[src/rtl/muldiv_unit_pkg.sv]
// rtl/muldiv_unit_pkg.sv - op-code constants and decode helpers for the multiply/divide unit
package muldiv_unit_pkg;

  localparam logic [1:0] MD_MULT  = 2'b00;
  localparam logic [1:0] MD_MULTU = 2'b01;
  localparam logic [1:0] MD_DIV   = 2'b10;
  localparam logic [1:0] MD_DIVU  = 2'b11;

  function automatic logic md_is_signed(input logic [1:0] op);
    return (op == MD_MULT) || (op == MD_DIV);
  endfunction

  function automatic logic md_is_div(input logic [1:0] op);
    return (op == MD_DIV) || (op == MD_DIVU);
  endfunction

endpackage

[src/rtl/muldiv_unit_signfix.sv]
// rtl/muldiv_unit_signfix.sv - conditional two's-complement negation, either one 2*WIDTH word or two WIDTH halves
module muldiv_signfix #(
  parameter int WIDTH = 32
) (
  input  logic [2*WIDTH-1:0] din,
  input  logic               wide,
  input  logic               neg_hi,
  input  logic               neg_lo,
  output logic [2*WIDTH-1:0] dout
);

  logic [2*WIDTH-1:0] din_neg;
  logic [WIDTH-1:0]   hi_neg;
  logic [WIDTH-1:0]   lo_neg;

  assign din_neg = -din;
  assign hi_neg  = -din[2*WIDTH-1:WIDTH];
  assign lo_neg  = -din[WIDTH-1:0];

  // wide negates the whole product; split mode negates each half independently
  always_comb begin
    dout = din;
    if (wide) begin
      if (neg_hi) dout = din_neg;
    end else begin
      if (neg_hi) dout[2*WIDTH-1:WIDTH] = hi_neg;
      if (neg_lo) dout[WIDTH-1:0]       = lo_neg;
    end
  end

endmodule

[src/rtl/muldiv_unit.sv]
// rtl/muldiv_unit.sv - iterative shift-add multiplier / restoring divider owning HI and LO
module muldiv_unit
  import muldiv_unit_pkg::*;
#(
  parameter int WIDTH = 32
) (
  input  logic             clk,
  input  logic             rst,
  input  logic             start,
  input  logic [1:0]       op,
  input  logic [WIDTH-1:0] rs_data,
  input  logic [WIDTH-1:0] rt_data,
  input  logic             hi_we,
  input  logic             lo_we,
  input  logic [WIDTH-1:0] wdata,
  output logic             busy,
  output logic             done,
  output logic [WIDTH-1:0] hi,
  output logic [WIDTH-1:0] lo
);

  localparam int CW = $clog2(WIDTH);
  localparam logic [1:0] S_IDLE = 2'd0;
  localparam logic [1:0] S_RUN  = 2'd1;
  localparam logic [1:0] S_DONE = 2'd2;

  logic [1:0]         state_q, state_d;
  logic [CW-1:0]      cnt_q, cnt_d;
  logic               div_q, div_d;
  logic               neg_hi_q, neg_hi_d;
  logic               neg_lo_q, neg_lo_d;
  logic [WIDTH-1:0]   mcand_q, mcand_d;
  logic [WIDTH-1:0]   dvsr_q, dvsr_d;
  logic [WIDTH-1:0]   rs_q, rs_d;
  logic [WIDTH-1:0]   hi_q, hi_d;
  logic [WIDTH-1:0]   lo_q, lo_d;
  logic [2*WIDTH-1:0] acc_q, acc_d;

  logic               in_signed;
  logic               rs_neg;
  logic               rt_neg;
  logic [2*WIDTH-1:0] in_abs;
  logic [WIDTH-1:0]   rs_abs;
  logic [WIDTH-1:0]   rt_abs;

  assign in_signed = md_is_signed(op);
  assign rs_neg    = in_signed & rs_data[WIDTH-1];
  assign rt_neg    = in_signed & rt_data[WIDTH-1];

  muldiv_signfix #(.WIDTH(WIDTH)) u_in_abs (
    .din    ({rs_data, rt_data}),
    .wide   (1'b0),
    .neg_hi (rs_neg),
    .neg_lo (rt_neg),
    .dout   (in_abs)
  );

  assign rs_abs = in_abs[2*WIDTH-1:WIDTH];
  assign rt_abs = in_abs[WIDTH-1:0];

  // accumulator layout: multiply {partial_hi, remaining multiplier}; divide {remainder, dividend/quotient}
  logic [WIDTH:0]     mul_sum;
  logic [2*WIDTH-1:0] mul_next;
  logic [WIDTH:0]     div_trial;
  logic               div_ok;
  logic [2*WIDTH-1:0] div_next;
  logic [2*WIDTH-1:0] step;
  logic [2*WIDTH-1:0] res;
  logic               div_by_zero;
  logic [WIDTH-1:0]   fin_hi;
  logic [WIDTH-1:0]   fin_lo;

  assign mul_sum   = {1'b0, acc_q[2*WIDTH-1:WIDTH]} + (acc_q[0] ? {1'b0, mcand_q} : {(WIDTH+1){1'b0}});
  assign mul_next  = {mul_sum, acc_q[WIDTH-1:1]};
  assign div_trial = {acc_q[2*WIDTH-1:WIDTH], acc_q[WIDTH-1]} - {1'b0, dvsr_q};
  assign div_ok    = ~div_trial[WIDTH];
  assign div_next  = {div_ok ? div_trial[WIDTH-1:0] : acc_q[2*WIDTH-2:WIDTH-1], acc_q[WIDTH-2:0], div_ok};
  assign step      = div_q ? div_next : mul_next;

  muldiv_signfix #(.WIDTH(WIDTH)) u_out_fix (
    .din    (step),
    .wide   (~div_q),
    .neg_hi (neg_hi_q),
    .neg_lo (neg_lo_q),
    .dout   (res)
  );

  // divide by zero reports the raw dividend, not its sign-corrected magnitude
  assign div_by_zero = div_q && (dvsr_q == '0);
  assign fin_hi      = div_by_zero ? rs_q : res[2*WIDTH-1:WIDTH];
  assign fin_lo      = div_by_zero ? {WIDTH{1'b1}} : res[WIDTH-1:0];

  always_comb begin
    state_d  = state_q;
    cnt_d    = cnt_q;
    div_d    = div_q;
    neg_hi_d = neg_hi_q;
    neg_lo_d = neg_lo_q;
    mcand_d  = mcand_q;
    dvsr_d   = dvsr_q;
    rs_d     = rs_q;
    hi_d     = hi_q;
    lo_d     = lo_q;
    acc_d    = acc_q;
    case (state_q)
      S_RUN: begin
        acc_d = step;
        if (cnt_q == CW'(WIDTH-1)) begin
          state_d = S_DONE;
          hi_d    = fin_hi;
          lo_d    = fin_lo;
        end else begin
          cnt_d = cnt_q + 1'b1;
        end
      end
      default: begin
        if (hi_we) hi_d = wdata;
        if (lo_we) lo_d = wdata;
        if (start) begin
          state_d  = S_RUN;
          cnt_d    = '0;
          div_d    = md_is_div(op);
          neg_lo_d = rs_neg ^ rt_neg;
          neg_hi_d = md_is_div(op) ? rs_neg : (rs_neg ^ rt_neg);
          mcand_d  = rs_abs;
          dvsr_d   = rt_abs;
          rs_d     = rs_data;
          acc_d    = md_is_div(op) ? {{WIDTH{1'b0}}, rs_abs} : {{WIDTH{1'b0}}, rt_abs};
        end else begin
          state_d = S_IDLE;
        end
      end
    endcase
  end

  always_ff @(posedge clk or posedge rst) begin
    if (rst) begin
      state_q  <= S_IDLE;
      cnt_q    <= '0;
      div_q    <= 1'b0;
      neg_hi_q <= 1'b0;
      neg_lo_q <= 1'b0;
      mcand_q  <= '0;
      dvsr_q   <= '0;
      rs_q     <= '0;
      hi_q     <= '0;
      lo_q     <= '0;
      acc_q    <= '0;
    end else begin
      state_q  <= state_d;
      cnt_q    <= cnt_d;
      div_q    <= div_d;
      neg_hi_q <= neg_hi_d;
      neg_lo_q <= neg_lo_d;
      mcand_q  <= mcand_d;
      dvsr_q   <= dvsr_d;
      rs_q     <= rs_d;
      hi_q     <= hi_d;
      lo_q     <= lo_d;
      acc_q    <= acc_d;
    end
  end

  assign busy = (state_q == S_RUN);
  assign done = (state_q == S_DONE);
  assign hi   = hi_q;
  assign lo   = lo_q;

endmodule

[config.mk]
export PLATFORM = asap7
export DESIGN_NAME = muldiv_unit
export DESIGN_NICKNAME = d
export VERILOG_FILES = /design/src/rtl/muldiv_unit_pkg.sv /design/src/rtl/muldiv_unit_signfix.sv /design/src/rtl/muldiv_unit.sv
export SDC_FILE = /design/constraint.sdc
export NUM_CORES = 1
export LEC_CHECK = 0
export BUFFER_PORTS_ARGS = -buffer_cell BUFx2_ASAP7_75t_R
export CORE_MARGIN = 1.2
export CORE_UTILIZATION = 63
export CORNER = WC
export CTS_CLUSTER_DIAMETER = 30
export CTS_CLUSTER_SIZE = 8
export DETAILED_ROUTE_END_ITERATION = 16
export PLACE_DENSITY = 0.94
export SLEW_MARGIN = 20
export SYNTH_ARGS = -nofsm -noshare
export SYNTH_HDL_FRONTEND = slang
export SYNTH_SLANG_ARGS = --single-unit
[constraint.sdc]
# times in ps, capacitances in fF
create_clock -name clk -period 1630 [get_ports clk]
set_input_delay 0 -clock clk [delete_from_list [all_inputs] [get_ports clk]]
set_output_delay 0 -clock clk [all_outputs]
set_load 5 [all_outputs]
[asap7_excerpts/config.mk]
# From asap7/config.mk (excerpt)
# A value set with ?= is a default, which the design's own settings replace.
export DONT_USE_CELLS          = *x1p*_ASAP7* *xp*_ASAP7*
export DONT_USE_CELLS          += SDF* ICG*
export PLACE_DENSITY ?= 0.60
export MIN_ROUTING_LAYER       ?= M2
export MIN_CLK_ROUTING_LAYER   ?= M4
export MAX_ROUTING_LAYER       ?= M7
[asap7_excerpts/tech.lef]
# From asap7/lef/asap7_tech_1x_201209.lef (excerpt)
LAYER M1
  TYPE ROUTING ;
  DIRECTION VERTICAL ;
  PITCH 0.036 ;
  WIDTH 0.018 ;
END M1
LAYER M2
  TYPE ROUTING ;
  DIRECTION HORIZONTAL ;
  WIDTH 0.018 ;
  PITCH 0.045 0.036 ;
END M2
LAYER M3
  TYPE ROUTING ;
  DIRECTION VERTICAL ;
  PITCH 0.036 ;
  WIDTH 0.018 ;
END M3
LAYER M4
  TYPE ROUTING ;
  DIRECTION HORIZONTAL ;
  PITCH 0.048 ;
  WIDTH 0.024 ;
END M4
LAYER M5
  TYPE ROUTING ;
  DIRECTION VERTICAL ;
  PITCH 0.048 ;
  WIDTH 0.024 ;
END M5
LAYER M6
  TYPE ROUTING ;
  DIRECTION HORIZONTAL ;
  PITCH 0.064 ;
  WIDTH 0.032 ;
END M6
LAYER M7
  TYPE ROUTING ;
  DIRECTION VERTICAL ;
  PITCH 0.064 ;
  WIDTH 0.032 ;
  TYPE ROUTING ;
  DIRECTION VERTICAL ;
END M7
# From asap7/lef/asap7sc7p5t_28_R_1x_220121a.lef (excerpt)
SITE asap7sc7p5t
  CLASS CORE ;
  SIZE 0.054 BY 0.270 ;
END asap7sc7p5t
[asap7_excerpts/setRC.tcl]
# From asap7/setRC.tcl (excerpt)
# kohm/um and fF/um, for estimates until the routed wires are extracted.
set_layer_rc -layer M2 -resistance 4.62311E-02 -capacitance 1.84542E-01
set_layer_rc -layer M3 -resistance 3.63251E-02 -capacitance 1.53955E-01
set_layer_rc -layer M4 -resistance 2.03083E-02 -capacitance 1.89434E-01
set_layer_rc -layer M5 -resistance 1.93005E-02 -capacitance 1.71593E-01
set_layer_rc -layer M6 -resistance 1.18619E-02 -capacitance 1.76146E-01
set_layer_rc -layer M7 -resistance 1.25311E-02 -capacitance 1.47030E-01
set_wire_rc -signal -resistance 3.23151E-02 -capacitance 1.73323E-01
set_wire_rc -clock -resistance 5.13971E-02 -capacitance 1.44549E-01
[asap7_excerpts/cells.lib]
/* An excerpt, not the whole library; the values are those that the flow read. Cells: for some kinds
   of gate, the type with the most instances after synthesis of run 1. Some cells of the worst setup
   path after layout of run 1 are included. Delay tables are given for some arcs of that path, cut
   to the rows and columns near its slews and loads. Where several tables fit an arc's edges, the
   slowest sets its delay; tables that set no delay on this path are left out. Units and nominal
   conditions, the same in each file, are given once. Everything else is left out. */
/* asap7/lib/NLDM/asap7sc7p5t_AO_RVT_SS_nldm_211120.lib.gz */
library (asap7sc7p5t_AO_RVT_SS_nldm_211120) {
  delay_model : table_lookup;
  capacitive_load_unit (1,ff);
  leakage_power_unit : "1pW";
  time_unit : "1ps";
  voltage_unit : "1V";
  nom_temperature : 100;
  nom_voltage : 0.63;
  operating_conditions (PVT_0P63V_100C) {
    process : 1;
    temperature : 100;
    voltage : 0.63;
  }
  lu_table_template (delay_template_7x7_x1) {
    variable_1 : input_net_transition;
    variable_2 : total_output_net_capacitance;
  }
  cell (AO21x1_ASAP7_75t_R) {
    area : 0.08748;
    leakage_power () {
      value : 1595.57;
    }
    pin (Y) {
      direction : output;
      function : "(A1 * A2) + (B)";
    }
    pin (A1) {
      direction : input;
      capacitance : 0.514506;
    }
    pin (A2) {
      direction : input;
      capacitance : 0.528252;
    }
    pin (B) {
      direction : input;
      capacitance : 0.529141;
    }
  }
  cell (AOI211x1_ASAP7_75t_R) {
    area : 0.17496;
    pin (Y) {
      direction : output;
      function : "(!A1 * !B * !C) + (!A2 * !B * !C)";
      timing () {
        related_pin : "C";
        timing_sense : negative_unate;
        timing_type : combinational;
        when : "(!A1 * A2 * !B)";
        cell_rise (delay_template_7x7_x1) {
          index_1 ("20, 40");
          index_2 ("2.88, 5.76");
          values ( \
            "43.0138, 70.5149", \
            "48.6796, 75.9091" \
          );
        }
      }
    }
    pin (A1) {
      direction : input;
      capacitance : 0.760731;
    }
    pin (A2) {
      direction : input;
      capacitance : 0.842862;
    }
    pin (B) {
      direction : input;
      capacitance : 0.820116;
    }
    pin (C) {
      direction : input;
      capacitance : 0.904409;
    }
  }
}
/* asap7/lib/NLDM/asap7sc7p5t_INVBUF_RVT_SS_nldm_220122.lib.gz */
library (asap7sc7p5t_INVBUF_RVT_SS_nldm_211120) {
  lu_table_template (delay_template_7x7_x1) {
    variable_1 : input_net_transition;
    variable_2 : total_output_net_capacitance;
  }
  cell (BUFx2_ASAP7_75t_R) {
    area : 0.0729;
    leakage_power () {
      value : 1885.9;
    }
    pin (Y) {
      direction : output;
      function : "A";
    }
    pin (A) {
      direction : input;
      capacitance : 0.5065;
    }
  }
  cell (INVx1_ASAP7_75t_R) {
    area : 0.04374;
    pin (Y) {
      direction : output;
      function : "!A";
      timing () {
        related_pin : "A";
        timing_sense : negative_unate;
        timing_type : combinational;
        cell_fall (delay_template_7x7_x1) {
          index_1 ("80, 160, 320");
          index_2 ("2.88, 5.76, 11.52, 23.04");
          values ( \
            "44.0278, 61.344, 89.3587, 144.255", \
            "60.0924, 84.6722, 119.795, 176.055", \
            "82.2933, 116.631, 166.354, 236.966" \
          );
        }
      }
    }
    pin (A) {
      direction : input;
      capacitance : 0.578766;
    }
  }
}
/* asap7/lib/NLDM/asap7sc7p5t_OA_RVT_SS_nldm_211120.lib.gz */
library (asap7sc7p5t_OA_RVT_SS_nldm_211120) {
  lu_table_template (delay_template_7x7_x1) {
    variable_1 : input_net_transition;
    variable_2 : total_output_net_capacitance;
  }
  cell (OA31x2_ASAP7_75t_R) {
    area : 0.2187;
    pin (Y) {
      direction : output;
      function : "(A1 * B1) + (A2 * B1) + (A3 * B1)";
      timing () {
        related_pin : "A2";
        timing_sense : positive_unate;
        timing_type : combinational;
        cell_rise (delay_template_7x7_x1) {
          index_1 ("10, 20, 40");
          index_2 ("5.76, 11.52");
          values ( \
            "55.5139, 74.7797", \
            "58.6208, 77.8768", \
            "65.3906, 84.649" \
          );
        }
      }
    }
    pin (A1) {
      direction : input;
      capacitance : 0.82115;
    }
    pin (A2) {
      direction : input;
      capacitance : 0.825409;
    }
    pin (A3) {
      direction : input;
      capacitance : 1.00409;
    }
    pin (B1) {
      direction : input;
      capacitance : 0.466158;
    }
  }
}
/* asap7/lib/NLDM/asap7sc7p5t_SEQ_RVT_SS_nldm_220123.lib */
library (asap7sc7p5t_SEQ_RVT_SS_nldm_220123) {
  lu_table_template (delay_template_7x7) {
    variable_1 : input_net_transition;
    variable_2 : total_output_net_capacitance;
  }
  cell (DFFASRHQNx1_ASAP7_75t_R) {
    area : 0.37908;
    leakage_power () {
      value : 4004.39;
    }
    pin (QN) {
      direction : output;
      function : "IQN";
      timing () {
        related_pin : "CLK";
        timing_sense : non_unate;
        timing_type : rising_edge;
        cell_rise (delay_template_7x7) {
          index_1 ("10, 20");
          index_2 ("5.76, 11.52, 23.04");
          values ( \
            "121.191, 159.987, 234.236", \
            "124.919, 163.711, 237.961" \
          );
        }
      }
    }
    pin (CLK) {
      direction : input;
      capacitance : 0.433982;
    }
    pin (D) {
      direction : input;
      capacitance : 0.527811;
    }
    pin (RESETN) {
      direction : input;
      capacitance : 0.704025;
    }
    pin (SETN) {
      direction : input;
      capacitance : 1.02641;
    }
    ff (IQN,IQNN) {
      clear : "!SETN";
      clocked_on : "CLK";
      next_state : "!D";
      preset : "!RESETN";
    }
  }
}
/* asap7/lib/NLDM/asap7sc7p5t_SIMPLE_RVT_SS_nldm_211120.lib.gz */
library (asap7sc7p5t_SIMPLE_RVT_SS_nldm_211120) {
  lu_table_template (delay_template_7x7_x1) {
    variable_1 : input_net_transition;
    variable_2 : total_output_net_capacitance;
  }
  cell (AND2x2_ASAP7_75t_R) {
    area : 0.08748;
    leakage_power () {
      value : 2258.46;
    }
    pin (Y) {
      direction : output;
      function : "(A * B)";
    }
    pin (A) {
      direction : input;
      capacitance : 0.447496;
    }
    pin (B) {
      direction : input;
      capacitance : 0.490388;
    }
  }
  cell (OR2x2_ASAP7_75t_R) {
    area : 0.08748;
    pin (Y) {
      direction : output;
      function : "(A) + (B)";
      timing () {
        related_pin : "B";
        timing_sense : positive_unate;
        timing_type : combinational;
        cell_fall (delay_template_7x7_x1) {
          index_1 ("20, 40");
          index_2 ("1.44, 2.88, 5.76, 11.52");
          values ( \
            "38.7949, 44.0292, 52.6406, 67.7275", \
            "45.0362, 50.2291, 58.7949, 73.7992" \
          );
        }
      }
    }
    pin (A) {
      direction : input;
      capacitance : 0.473034;
    }
    pin (B) {
      direction : input;
      capacitance : 0.486821;
    }
  }
  cell (XNOR2x2_ASAP7_75t_R) {
    area : 0.16038;
    pin (Y) {
      direction : output;
      function : "(A * B) + (!A * !B)";
      timing () {
        related_pin : "B";
        timing_sense : positive_unate;
        timing_type : combinational;
        when : "A";
        cell_rise (delay_template_7x7_x1) {
          index_1 ("40, 80, 160");
          index_2 ("11.52, 23.04, 46.08");
          values ( \
            "79.0827, 116.273, 190.206", \
            "90.3092, 127.517, 201.46", \
            "105.991, 143.337, 217.29" \
          );
        }
      }
    }
    pin (A) {
      direction : input;
      capacitance : 0.902191;
    }
    pin (B) {
      direction : input;
      capacitance : 0.858791;
    }
  }
}
== Yosys cells after proc, flatten, opt, wreduce, memory -nomap -nowiden ==
Cells that the tools add are included.

* $add $sub $neg: 8
* Equal/unequal tests: 7
* Multiplexer cells: 27
* Bitwise gates (word level): 5
* Reduce and logical (&&, ||, !) cells: 12

{| class="wikitable"
|+ Operators by type and width
! cell !! number
|-
| 2-to-1 mux 32 bit || 15
|-
| 2-to-1 mux 64 bit || 5
|-
| negation 32 bit || 4
|-
| negation 64 bit || 1
|-
| adder 32 x 32 -> 33 bit || 1
|-
| subtractor 33 x 32 -> 33 bit || 1
|-
| logical NOT 32 bit || 1
|-
| 2-to-1 mux 5 bit || 3
|-
| AND reduction 2 bit || 4
|-
| equality test 2 bit (second input constant) || 3
|-
| nonzero test 2 bit || 3
|-
| adder 5 x 1 -> 5 bit (second input constant) || 1
|-
| equality test 5 bit (second input constant) || 1
|-
| 2-to-1 mux 2 bit || 2
|-
| AND 1 bit || 2
|-
| equality test 2 x 1 -> 1 bit (second input constant) || 1
|-
| logical NOT 2 bit || 1
|-
| logical OR 1 bit || 2
|-
| 2-to-1 mux 1 bit || 2
|-
| != test 2 x 1 -> 1 bit (second input constant) || 1
|-
| != test 2 bit (second input constant) || 1
|-
| inverter 1 bit || 2
|-
| logical AND 1 bit || 1
|-
| bitwise XOR 1 bit || 1
|}

* Flip-flop bits (word level): 234
* Bits of input ports: 103
* Output and inout bits: 66
* Logic and storage cells: 70

== Longest topological paths before layout ==
Gate-level depths: netlist of run 1.

* Word-level depth: 9
* Mapped depth: 22
* Depth with buffers taken out: 16

== Hierarchy ==
From an unflattened synthesis of run 1, not the netlist that was laid out.

* Cell total of the unflattened synthesis: 2584
* Area total of the unflattened synthesis: 329.610 um2

{| class="wikitable"
|+ Modules (own cells, without submodules)
! module !! times used !! cells each !! area each (um2) !! seq. area each (um2)
|-
| muldiv_unit || 1 || 2112 || 275.577 || 88.705
|-
| muldiv_signfix || 2 || 236 || 27.017 || 0.000
|}

== Least setup slack after synthesis of run 1 ==
OpenSTA, ideal clock, no wires.

* Path type: register -> register
* Start: reg acc_q[0]
* End: reg hi_q[27] (netlist: hi[27])
* Library setup time: 33.3 ps
* Arrival: 1185.4 ps
* Data required time: 1596.7 ps
* Slack: 411.3 ps
* Cell stages (with the launch flop): 23
* Buffers on the path: 7
* Clock period less this slack: 1218.7 ps
* Cells stage by stage: DFFASRHQNx1 -> BUFx2 -> BUFx2 -> BUFx2 -> BUFx2 -> BUFx2 -> BUFx2 -> OR2x2 -> FAx1 -> OA211x2 -> OR4x1 -> AND3x1 -> OA211x2 -> AO21x1 -> OR3x1 -> OA211x2 -> NAND2x1 -> AND4x1 -> AND4x1 -> AND5x1 -> OR4x1 -> OA211x2 -> BUFx2

* Cells in the longest elaborated chain, start to end: 9
* Elaborated cells between the ends (all ways): 11
* Classes of those cells: add/sub: 3; mux: 8

{| class="wikitable"
|+ RTL lines
! element !! line !! text
|-
| from (decl) || muldiv_unit.sv:37 || <nowiki>logic [2*WIDTH-1:0] acc_q, acc_d;</nowiki>
|-
| from (signal assigned) || muldiv_unit.sv:148 || <nowiki>acc_q <= '0;</nowiki>
|-
| from (signal assigned) || muldiv_unit.sv:160 || <nowiki>acc_q <= acc_d;</nowiki>
|-
| 2-to-1 mux 32 bit || muldiv_unit.sv:73 || <nowiki>assign mul_sum = {1'b0, acc_q[2*WIDTH-1:WIDTH]} + (acc_q[0] ? {1'b0, mcand_q} : {(WIDTH+1){1'b0}});</nowiki>
|-
| adder 32 x 32 -> 33 bit || muldiv_unit.sv:73 ||
|-
| 2-to-1 mux 64 bit * || muldiv_unit.sv:78 || <nowiki>assign step = div_q ? div_next : mul_next;</nowiki>
|-
| negation 64 bit / negation 32 bit (equally long branches) || muldiv_unit_signfix.sv:16, muldiv_unit_signfix.sv:17 ||
|-
| 2-to-1 mux 64 bit / 2-to-1 mux 32 bit (equally long branches) || muldiv_unit_signfix.sv:24, muldiv_unit_signfix.sv:26 ||
|-
| 2-to-1 mux 64 bit * || muldiv_unit_signfix.sv:23 || <nowiki>if (wide) begin</nowiki>
|-
| 2-to-1 mux 32 bit * || muldiv_unit.sv:90 || <nowiki>assign fin_hi = div_by_zero ? rs_q : res[2*WIDTH-1:WIDTH];</nowiki>
|-
| 2-to-1 mux 32 bit * || muldiv_unit.sv:108 || <nowiki>if (cnt_q == CW'(WIDTH-1)) begin</nowiki>
|-
| 2-to-1 mux 32 bit * || muldiv_unit.sv:105 || <nowiki>case (state_q)</nowiki>
|-
| to (signal assigned) || muldiv_unit.sv:158 || <nowiki>hi_q <= hi_d;</nowiki>
|-
| to (decl) || muldiv_unit.sv:35 || <nowiki>logic [WIDTH-1:0] hi_q, hi_d;</nowiki>
|}

Every way passes the cells marked *; elsewhere a longest branch is shown, timed or not. The select of a mux whose other input is x is not followed.
A chain may end at the register's enable or synchronous reset.

== Worst setup path in the final report of run 1 ==
* Start: reg acc_q[41]
* End: reg hi_q[27] (netlist: hi[27])

* Cells in the longest elaborated chain, start to end: 9
* Elaborated cells between the ends (all ways): 13
* Classes of those cells: add/sub: 4; mux: 8; bitwise: 1

{| class="wikitable"
|+ RTL lines
! element !! line !! text
|-
| subtractor 33 x 32 -> 33 bit || muldiv_unit.sv:75 || <nowiki>assign div_trial = {acc_q[2*WIDTH-1:WIDTH], acc_q[WIDTH-1]} - {1'b0, dvsr_q};</nowiki>
|-
| 2-to-1 mux 32 bit / inverter 1 bit (equally long branches) || muldiv_unit.sv:77, muldiv_unit.sv:76 ||
|-
| 2-to-1 mux 64 bit * || muldiv_unit.sv:78 ||
|-
| negation 64 bit / negation 32 bit (equally long branches) || muldiv_unit_signfix.sv:16, muldiv_unit_signfix.sv:17 ||
|-
| 2-to-1 mux 64 bit / 2-to-1 mux 32 bit (equally long branches) || muldiv_unit_signfix.sv:24, muldiv_unit_signfix.sv:26 ||
|-
| 2-to-1 mux 64 bit * || muldiv_unit_signfix.sv:23 ||
|-
| 2-to-1 mux 32 bit * || muldiv_unit.sv:90 ||
|-
| 2-to-1 mux 32 bit * || muldiv_unit.sv:108 ||
|-
| 2-to-1 mux 32 bit * || muldiv_unit.sv:105 ||
|}

Marked as above.

== Cells and area after synthesis of run 1, for the excerpt's cell types ==
{| class="wikitable"
|+ Cells by type
! library cell !! number !! total area (um2)
|-
| AO21x1 || 276 || 24.144
|-
| DFFASRHQNx1 || 233 || 88.326
|-
| AND2x2 || 224 || 19.596
|-
| BUFx2 || 201 || 14.653
|-
| INVx1 || 186 || 8.136
|-
| XNOR2x2 || 152 || 24.378
|-
| OR2x2 || 58 || 5.074
|-
| OA31x2 || 27 || 5.905
|-
| AOI211x1 || 13 || 2.274
|-
| types not in the excerpt (36) || 1418 || 160.467
|-
| total || 2788 || 352.953
|}

== Slew, load and delay along the final worst setup path of run 1 ==
Extracted parasitics: loads include the wires, and delays are computed at the effective capacitance, not at the whole load.

* Path type: register -> register
* Clock arrival at the launching flip-flop: 135.7 ps

{| class="wikitable"
|+ Arc by arc
! library cell !! arc !! edge in and out !! wire delay to the input (ps) !! input transition (ps) !! load capacitance (fF) !! arc delay (ps) !! output arrival (ps)
|-
| DFFASRHQNx1 || CLK->QN || rise->rise || 0.0 || 15.2 || 11.96 || 163.8 || 299.4
|-
| INVx1 || A->Y || rise->fall || 2.3 || 192.2 || 6.01 || 92.6 || 394.3
|-
| OA211x2 || B->Y || fall->fall || 0.4 || 104.9 || 1.60 || 88.5 || 483.1
|-
| OR2x2 || B->Y || fall->fall || 0.1 || 26.7 || 3.49 || 47.8 || 531.1
|-
| OA211x2 || A1->Y || fall->fall || 0.3 || 28.4 || 1.85 || 55.9 || 587.3
|-
| AOI211x1 || C->Y || fall->rise || 0.1 || 26.4 || 5.17 || 66.2 || 653.6
|-
| OA21x2 || A1->Y || rise->rise || 0.7 || 127.4 || 15.61 || 107.6 || 761.9
|-
| XNOR2x2 || B->Y || rise->rise || 4.3 || 125.7 || 31.41 || 156.8 || 923.0
|-
| OA21x2 || A1->Y || rise->rise || 10.9 || 249.7 || 1.07 || 75.9 || 1009.8
|-
| OA31x2 || A2->Y || rise->rise || 0.1 || 24.4 || 6.61 || 62.7 || 1072.6
|-
| AND5x1 || A->Y || rise->rise || 0.6 || 61.2 || 7.30 || 107.6 || 1180.8
|-
| AO21x1 || A1->Y || rise->rise || 1.6 || 121.5 || 3.89 || 65.5 || 1247.9
|-
| AND5x1 || E->Y || rise->rise || 0.3 || 64.5 || 0.63 || 67.8 || 1315.9
|-
| OR4x1 || C->Y || rise->rise || 0.0 || 27.6 || 1.28 || 32.3 || 1348.3
|-
| OA211x2 || B->Y || rise->rise || 0.2 || 25.7 || 1.19 || 43.2 || 1391.7
|}

* Arrival: 1391.9 ps
* Data required time: 1725.0 ps
* Slack: 333.1 ps

==> results of run 1 <==
==> layout make-up <==
class                           count  area (um^2)
Multi-Input combinational cell   2160        241.2
Tie cell                          233        10.19
Timing Repair Buffer              568        43.86
Clock inverter                      4        1.298
Clock buffer                       36        10.57
Sequential cell                   233        88.33
Tap cell                          174        5.074
Fill cell                        1806        145.5
Inverter                          186        8.252
==> cell usage in the layout (no fill, tap or decap), types with 88 or more instances in the layout <==
cell         instances
AND2x2             224
BUFx2              541
NAND2x1            198
XOR2x2              90
TIEHIx1            233
INVx1              183
AO21x1             274
AND3x1             138
XNOR2x2            152
OR3x1              110
OA21x2             199
DFFASRHQNx1        233
NOR2x1              88
==> worst max-delay path: cells and delay by family (launching register included) <==
kind | cells | cell delay [ps]
XOR/XNOR | 1 | 157
AND/OR/NAND/NOR | 4 | 255
AO/OA/AOI/OAI | 8 | 565
buffers and inverters | 1 | 93
flip-flops | 1 | 164
==> state kept, by name (all words and copies together), names as in the netlist <==
register / count
neg_lo_q: 1
state_q: 2
lo: 32
div_q: 1
neg_hi_q: 1
mcand_q: 32
rs_q: 31
cnt_q: 5
acc_q: 64
dvsr_q: 32
hi: 32
==> cell families (layout without fill, tap and decap cells) <==
kind of cell               after synthesis  after routing  share of synthesized area (%)
AOI/OAI and AO/OA                      933            933                          31.23
DFF                                    233            233                          25.02
other                                    1            233                        0.01239
xor gates and xnor gates               242            242                          11.00
and+or+nand+nor                        958            958                          25.06
buffers and inverters                  394            794                          6.630
adders and majority gates               27             27                          1.045
==> layer usage <==
layer / part of all wire, % / wire, um
M6: 0.77 / 104
M7: 0.56 / 76
M5: 8.6 / 1163
M4: 23 / 3061
M2: 21 / 2898
M3: 46 / 6261
==> how the worst max path moves through the flow <==
| stage | slack [ps] | endpoint |
|---|---|---|
| detailed placement | 415 | hi[27] |
| floorplan | 411 | hi[27] |
| global route | 332 | hi[27] |
| global placement | 439 | hi[27] |
| finish | 333 | hi[27] |
| CTS | 397 | hi[27] |
==> stage by stage <==
stage	instances	hold slack, ps
floorplan	3020	10.77
CTS	3577	0.01384
finish	3594	2.647
global route	3594	0.8999
detailed placement	3181	43.84
global placement	3181	42.74
==> repair_timing <==
item / in CTS / in global routing
hold endpoints to repair: 248 / 1
setup endpoints to repair: 0 / 0
hold buffers: 356 / 1
==> run_results.csv, run 1 <==
group,metric,value,unit
routing,num_vias,35561,
critical_path,cpPeakStageDelay,164,ps
synthesis,synth_top_cell_area_share,25.02,%
critical_path,startpoint_type,"flop",
timing,post-route-min-period,1297,ps
critical_path,crit_required,1725,ps
layout,utilization,73.74,%
routing,drtIter0Drc,1415,
timing,finalClockSkew,17.12,ps
routing,drc,0,
die,rows,87,
grt,grt_max_degree,85,
synthesis,synth.top_cells.by_area,"DFFASRHQNx1 (25%), XNOR2x2 (6.9%), AO21x1 (6.8%)",
layout,drive_gt1_share,44.65,%
routing,vias_per_cell,9.895,
layout,final_nets,3522,
die,start_util,63.67,%
synthesis,ys_seq_elements,233,
layout,stdcell_area,408.8,um^2
critical_path,regToRegSetupSlack,333,ps
clock_tree,htree_levels,2,
placement,dp_hpwl,8122,um
grt,overflow,0,
synthesis,yosysMostFrequentCell,"AO21x1",
clock_tree,cts_setup_buffers,0,
synthesis,synth_common_cells,"AO21x1 (276), DFFASRHQNx1 (233), AND2x2 (224), BUFx2 (201), OA21x2 (199)",
job,cap_violations,0,
placement,io_buffers,168,
grt,grt_use_m3,44.57,%
critical_path,r2r_cells,14,
grt,grt_first_pass_wirelength,18490,um
placement,gp_congestion,0.6906,
critical_path,critical_path_class,"reg -> reg",
synthesis,ys_warn_count,1,
timing,fin_crit_sh,79.56,%
critical_path,r2r-start,"acc_q[41]",
critical_path,crit_path_top_delay_cell,"DFFASRHQNx1",
critical_path,cpMostUsedCell,"OA211x2",
clock_tree,cts_tree,"done",
critical_path,crit_start,"acc_q[41]",
critical_path,crit_arrival,1392,ps
routing,totalWireLength,13570,um
timing,tns,0,ps
critical_path,r2r-end,"hi[27]",
synthesis,synth_top_area_cell,"DFFASRHQNx1",
die,die-area,679.6,um^2
synthesis,ys.flop_type,"DFFASRHQNx1",
synthesis,synth_area,353.0,um^2
synthesis,yosysSeqAreaShare,25.02,%
clock_tree,root_buffer,"BUFx8",
grt,grt_pass1_vias,29835,
grt,grt_usage,22.26,%
worst_hold_path,min_path_type,"in -> async",
die,die_h,26.07,um
layout,area_growth,15.82,%
routing,antenna_left,0,
critical_path,cp_max_fo,32,
timing,final-max-slew-violation-count,0,
clock_tree,clk_latency,139,ps
placement,place_ws,414.6,ps
grt,busiest_layer,"M3",
clock_tree,cts_num_sinks,233,
critical_path,path_cells,"INVx1 > OA211x2 > OR2x2 > OA211x2 > AOI211x1 > OA21x2 > XNOR2x2 > OA21x2 > OA31x2 > AND5x1 > AO21x1 > AND5x1 > OR4x1 > OA211x2",
routing,wl_per_cell,3.774,um
status,status,"finished clean",
layout,n_antenna_cell,0,
clock_tree,clock_path_buffers,3,
die,die-width,26.07,um
timing,slew_headroom,15.70,%
timing,fin_ws,333.1,ps
grt,m2_usage,41.93,%
timing,tightest_slew,269.8,ps
timing,rsz0062_at_grt,"false",
timing,setup-violations-final,0,
synthesis,synth.distinct_cells,45,
routing,first_pass_iters,5,
synthesis,synthArstFlopShare,100.0,%
synthesis,postSynthAreaPerCell,0.1266,um^2
placement,placed_area,367.7,um^2
clock_tree,clk_pin_slew,16,ps
timing,hold_viol,0,
clock_tree,cts_made_buffers,35,
timing,fmax,771.1,MHz
die,coreArea,554.3,um^2
critical_path,endpoint_kind,"flop",
grt,grt_use_m4,11.70,%
synthesis,synth_cells,2788,
die,io_pins,169,
Power of run 1 is not shown: default switching activity piles up to over one toggle a cycle in this logic, so the estimate is an artifact.
==> run 2: changes to the inputs <==
- clock period: 1630 -> 1227 ps (I/O delays scaled with it)
==> run_results.csv, run 2 (synthesized netlist as in run 1, its figures left out) <==
group,metric,value,unit
status,status,"finished clean",
die,rows,87,
timing,tightest_slew,266.8,ps
routing,num_vias,35172,
layout,final_nets,3530,
critical_path,cp_max_fo,16,
routing,totalWireLength,13260,um
critical_path,endpoint_kind,"flop",
die,io_pins,169,
clock_tree,cts_made_buffers,35,
critical_path,startpoint_type,"flop",
placement,dp_hpwl,8149,um
clock_tree,root_buffer,"BUFx8",
timing,fin_crit_sh,99.08,%
layout,regMostFlops,"acc_q",
critical_path,critical_path_class,"reg -> reg",
routing,vias_per_cell,9.765,
die,die-width,26.07,um
routing,route.m4.wl,2889,um
clock_tree,htree_levels,2,
layout,layout_common_cells,"BUFx2 (551), AO21x1 (274), DFFASRHQNx1 (233), TIEHIx1 (233), AND2x2 (224)",
timing,fmax,822.6,MHz
layout,utilization,73.76,%
clock_tree,cts_tree,"done",
critical_path,crit_required,1325,ps
layout,final_common_cell,"BUFx2",
layout,largest_reg_flops,64,
timing,finalClockSkew,19.33,ps
timing,setup-violations-final,0,
placement,io_buffers,168,
placement,gp_congestion,0.6936,
die,coreArea,554.3,um^2
routing,antenna_left,0,
clock_tree,clk_latency,142,ps
worst_hold_path,min_path_type,"in -> reg",
layout,n_antenna_cell,0,
timing,post-route-min-period,1216,ps
timing,final-max-slew-violation-count,0,
grt,grt_first_pass_wirelength,18250,um
routing,wl_m3,6067,um
grt,grt_usage,21.88,%
die,die-area,679.6,um^2
grt,grt_pass1_vias,29944,
die,start_util,63.67,%
routing,m2_length,2957,um
layout,drive_gt1_share,44.78,%
routing,drc,0,
die,die_h,26.07,um
timing,rsz0062_at_grt,"false",
clock_tree,cts_setup_buffers,0,
clock_tree,hold_buffers,346,
grt,overflow,0,
clock_tree,clk_pin_slew,17,ps
layout,area_growth,15.83,%
timing,hold_viol,0,
job,cap_violations,0,
timing,slew_headroom,16.63,%
critical_path,crit_arrival,1313,ps
routing,first_pass_iters,5,
clock_tree,clock_path_buffers,3,
clock_tree,cts_num_sinks,233,
grt,grt_max_degree,89,
routing,wl_per_cell,3.681,um
routing,drtIter0Drc,1411,
timing,tns,0,ps
==> run 2: changes by cell type in the layout (fill, tap and decap cells not counted), sizes merged <==
cell and delta:
CKINVDC -1, INV +1, BUF +8
==> run 2: routing by layer <==
layer / up-vias / GRT usage, % / share of wire [%]
M1: 10953 / - / -
M2: 17378 / 42.41 / 22
M3: 5561 / 43.34 / 46
M4: 1136 / 10.87 / 22
M5: 133 / 10.34 / 8.8
M6: 11 / 1.146 / 1.2
M7: - / 0.4215 / 0.13
==> run 2: area by class of cell <==
cell class / instances / area [um^2]
Tie cell: 233 / 10.19
Clock inverter: 4 / 1.181
Clock buffer: 36 / 10.57
Inverter: 186 / 8.252
Timing Repair Buffer: 576 / 44.03
Sequential cell: 233 / 88.33
Tap cell: 174 / 5.074
Fill cell: 1960 / 145.5
Multi-Input combinational cell: 2160 / 241.2
==> run 2: worst max-delay path, stage by stage (launching register included) <==
cell and delay, ps:
DFFASRHQNx1 124, AND2x2 55, FAx1 54, MAJx2 58, OA21x2 37, AO21x1 56, AOI211x1 78, OA21x2 58
XNOR2x2 100, BUFx2 77, OA21x2 47, OA31x2 63, AND4x1 85, AND4x1 86, AOI211x1 42, OR5x1 72
AOI221x1 31, BUFx2 39
==> run 2: final timing paths <==
kind	from	end	slack [ps]	cells past startpoint
hold / removal	rt_data[0]	acc_q[0]	5	6
setup / recovery	acc_q[31]	hi[26]	11	17
max in group asynchronous	rst	rs_q[5]	874	10
hold reg to reg	hi[0]	hi[0]	87	1
setup reg to reg	acc_q[31]	hi[26]	11	17
min in group asynchronous	rst	mcand_q[25]	20	7
==> run 2: per-stage QoR <==
stage               hold WS (ps)  cell area [um^2]  setup slack (ps)  instances
floorplan                  10.77             363.1             8.299       3020
global placement           42.73             369.4             130.8       3201
detailed placement         46.01             369.8             108.3       3203
CTS                       0.3015             406.9             69.76       3589
global route              0.5299             408.8             15.53       3602
finish                     5.188             408.8             11.30       3602
Power of run 2 is left out for the same reason.
==> run 3: changes to the inputs <==
- CORE_ASPECT_RATIO: unset -> 0.9
- CORE_UTILIZATION: 63 -> 67
- PLACE_DENSITY: 0.94 -> 0.95
- clock period: 1227 -> 1500 ps (I/O delays scaled with it)
==> run_results.csv, run 3 (synthesized netlist as in run 1, its figures left out) <==
group,metric,value,unit
status,status,"complete, but fails checks",
status,violations,"hold timing",
layout,nFillCells,1534,
timing,fin_crit_sh,86.82,%
layout,stdcell_area,407.3,um^2
critical_path,endpoint_kind,"flop",
die,die-area,642.9,um^2
critical_path,cp_max_fo,32,
layout,n_antenna_cell,0,
timing,finalClockSkew,18.28,ps
grt,busiest_layer,"M3",
grt,overflow,0,
clock_tree,clock_path_buffers,3,
layout,final_common_cell,"BUFx2",
routing,antenna_left,0,
critical_path,crit_arrival,1402,ps
routing,vias_per_cell,10.28,
die,start_util,67.70,%
grt,grt_use_m3,48.79,%
timing,hold_slack,-1.465,ps
clock_tree,cts_tree,"done",
timing,tns,0,ps
placement,dp_hpwl,8281,um
placement,io_buffers,168,
layout,area_growth,15.41,%
placement,gp_congestion,0.6942,
routing,num_vias,36729,
timing,setup-violations-final,0,
clock_tree,clk_pin_slew,17,ps
timing,hold_viol,1,
clock_tree,cts_made_buffers,35,
grt,grt_usage,24.61,%
grt,grt_pass1_vias,30794,
placement,placed_area,367.2,um^2
layout,largest_reg_flops,64,
die,coreArea,521.4,um^2
critical_path,cpMostUsedCell,"OA211x2",
critical_path,path_cells,"INVx1 > OA211x2 > OR2x2 > OA211x2 > AOI211x1 > OA21x2 > XNOR2x2 > OA211x2 > OR3x1 > AND4x1 > AND4x1 > AOI211x1 > OR5x1 > AOI221x1 > BUFx2",
layout,layout_common_cells,"BUFx2 (538), AO21x1 (274), DFFASRHQNx1 (233), TIEHIx1 (233), AND2x2 (224)",
timing,final-max-slew-violation-count,0,
critical_path,cpPeakStageDelay,170,ps
critical_path,crit_required,1599,ps
critical_path,crit_path_top_delay_cell,"DFFASRHQNx1",
die,die-width,26.59,um
timing,slew_headroom,16.21,%
critical_path,critical_path_class,"reg -> reg",
routing,drc,0,
timing,tightest_slew,268.1,ps
layout,final_nets,3515,
die,die_h,24.17,um
die,io_pins,169,
clock_tree,root_buffer,"BUFx8",
routing,totalWireLength,14090,um
layout,regMostFlops,"acc_q",
grt,grt_max_degree,96,
grt,grt_first_pass_wirelength,19360,um
die,rows,80,
clock_tree,cts_num_sinks,233,
job,cap_violations,0,
timing,rsz0062_at_grt,"false",
routing,drtIter0Drc,1560,
routing,first_pass_iters,6,
routing,wl_per_cell,3.942,um
grt,grt_use_m4,13.35,%
timing,post-route-min-period,1302,ps
layout,drive_gt1_share,44.54,%
grt,m2_usage,46.23,%
clock_tree,htree_levels,2,
clock_tree,clk_latency,143,ps
timing,fmax,767.8,MHz
worst_hold_path,min_path_type,"in -> reg",
critical_path,startpoint_type,"flop",
==> run 3: metrics by stage <==
stage                     instances  setup slack [ps]  utilization, %
final                          3573             197.7           78.13
after floorplan                3020             281.3               -
after global placement         3166             303.2           70.43
after global routing           3573             186.3           78.13
after CTS                      3561             249.5           77.69
after detailed placement       3166             278.0           70.43
==> run 3: per-layer routing <==
metal  vias to the layer above  part of all wire (%)  wire length [um]
M7                           -                  0.40                56
M6                          21                  0.72               102
M5                         128                    10              1441
M4                        1614                    23              3266
M3                        6446                    45              6353
M2                       17598                    20              2866
M1                       10922                     -                 -
==> run 3: critical path: cells and delay by family (launching register included) <==
kind	cells	cell delay (ps)
and+or+nand+nor	5	338
DFF	1	170
buffers and inverters	2	129
xor gates and xnor gates	1	156
AOI/OAI and AO/OA	7	457
==> run 3: final timing paths <==
| kind | endpoint | depth (start not counted) | slack [ps] | start |
|---|---|---|---|---|
| setup reg to reg | hi[26] | 15 | 198 | acc_q[42] |
| hold / removal | lo[23] | 5 | -1 | wdata[23] |
| hold reg to reg | lo[30] | 1 | 85 | lo[30] |
| max in group asynchronous | dvsr_q[17] | 7 | 1213 | rst |
| setup / recovery | hi[26] | 15 | 198 | acc_q[42] |
| min in group asynchronous | lo[28] | 6 | 3 | rst |
==> run 3: area by class of cell <==
type                    instances  area [um^2]  share of cell area [%]
clock buffers                  36        10.57                   2.595
clock inverters                 4        1.298                  0.3186
inverters                     186        8.252                   2.026
multi-input cells            2160        241.2                   59.22
flip-flops and latches        233        88.33                   21.68
well taps                     160        4.666                   1.145
tie cells                     233        10.19                   2.502
repair buffers                561        42.82                   10.51
==> run 3: what timing repair did <==
| action | in CTS | in global routing |
|---|---|---|
| setup buffers | 0 | 0 |
| hold buffers | 355 | 2 |
| hold endpoints to repair | 250 | 2 |
Power of run 3 is left out for the same reason.
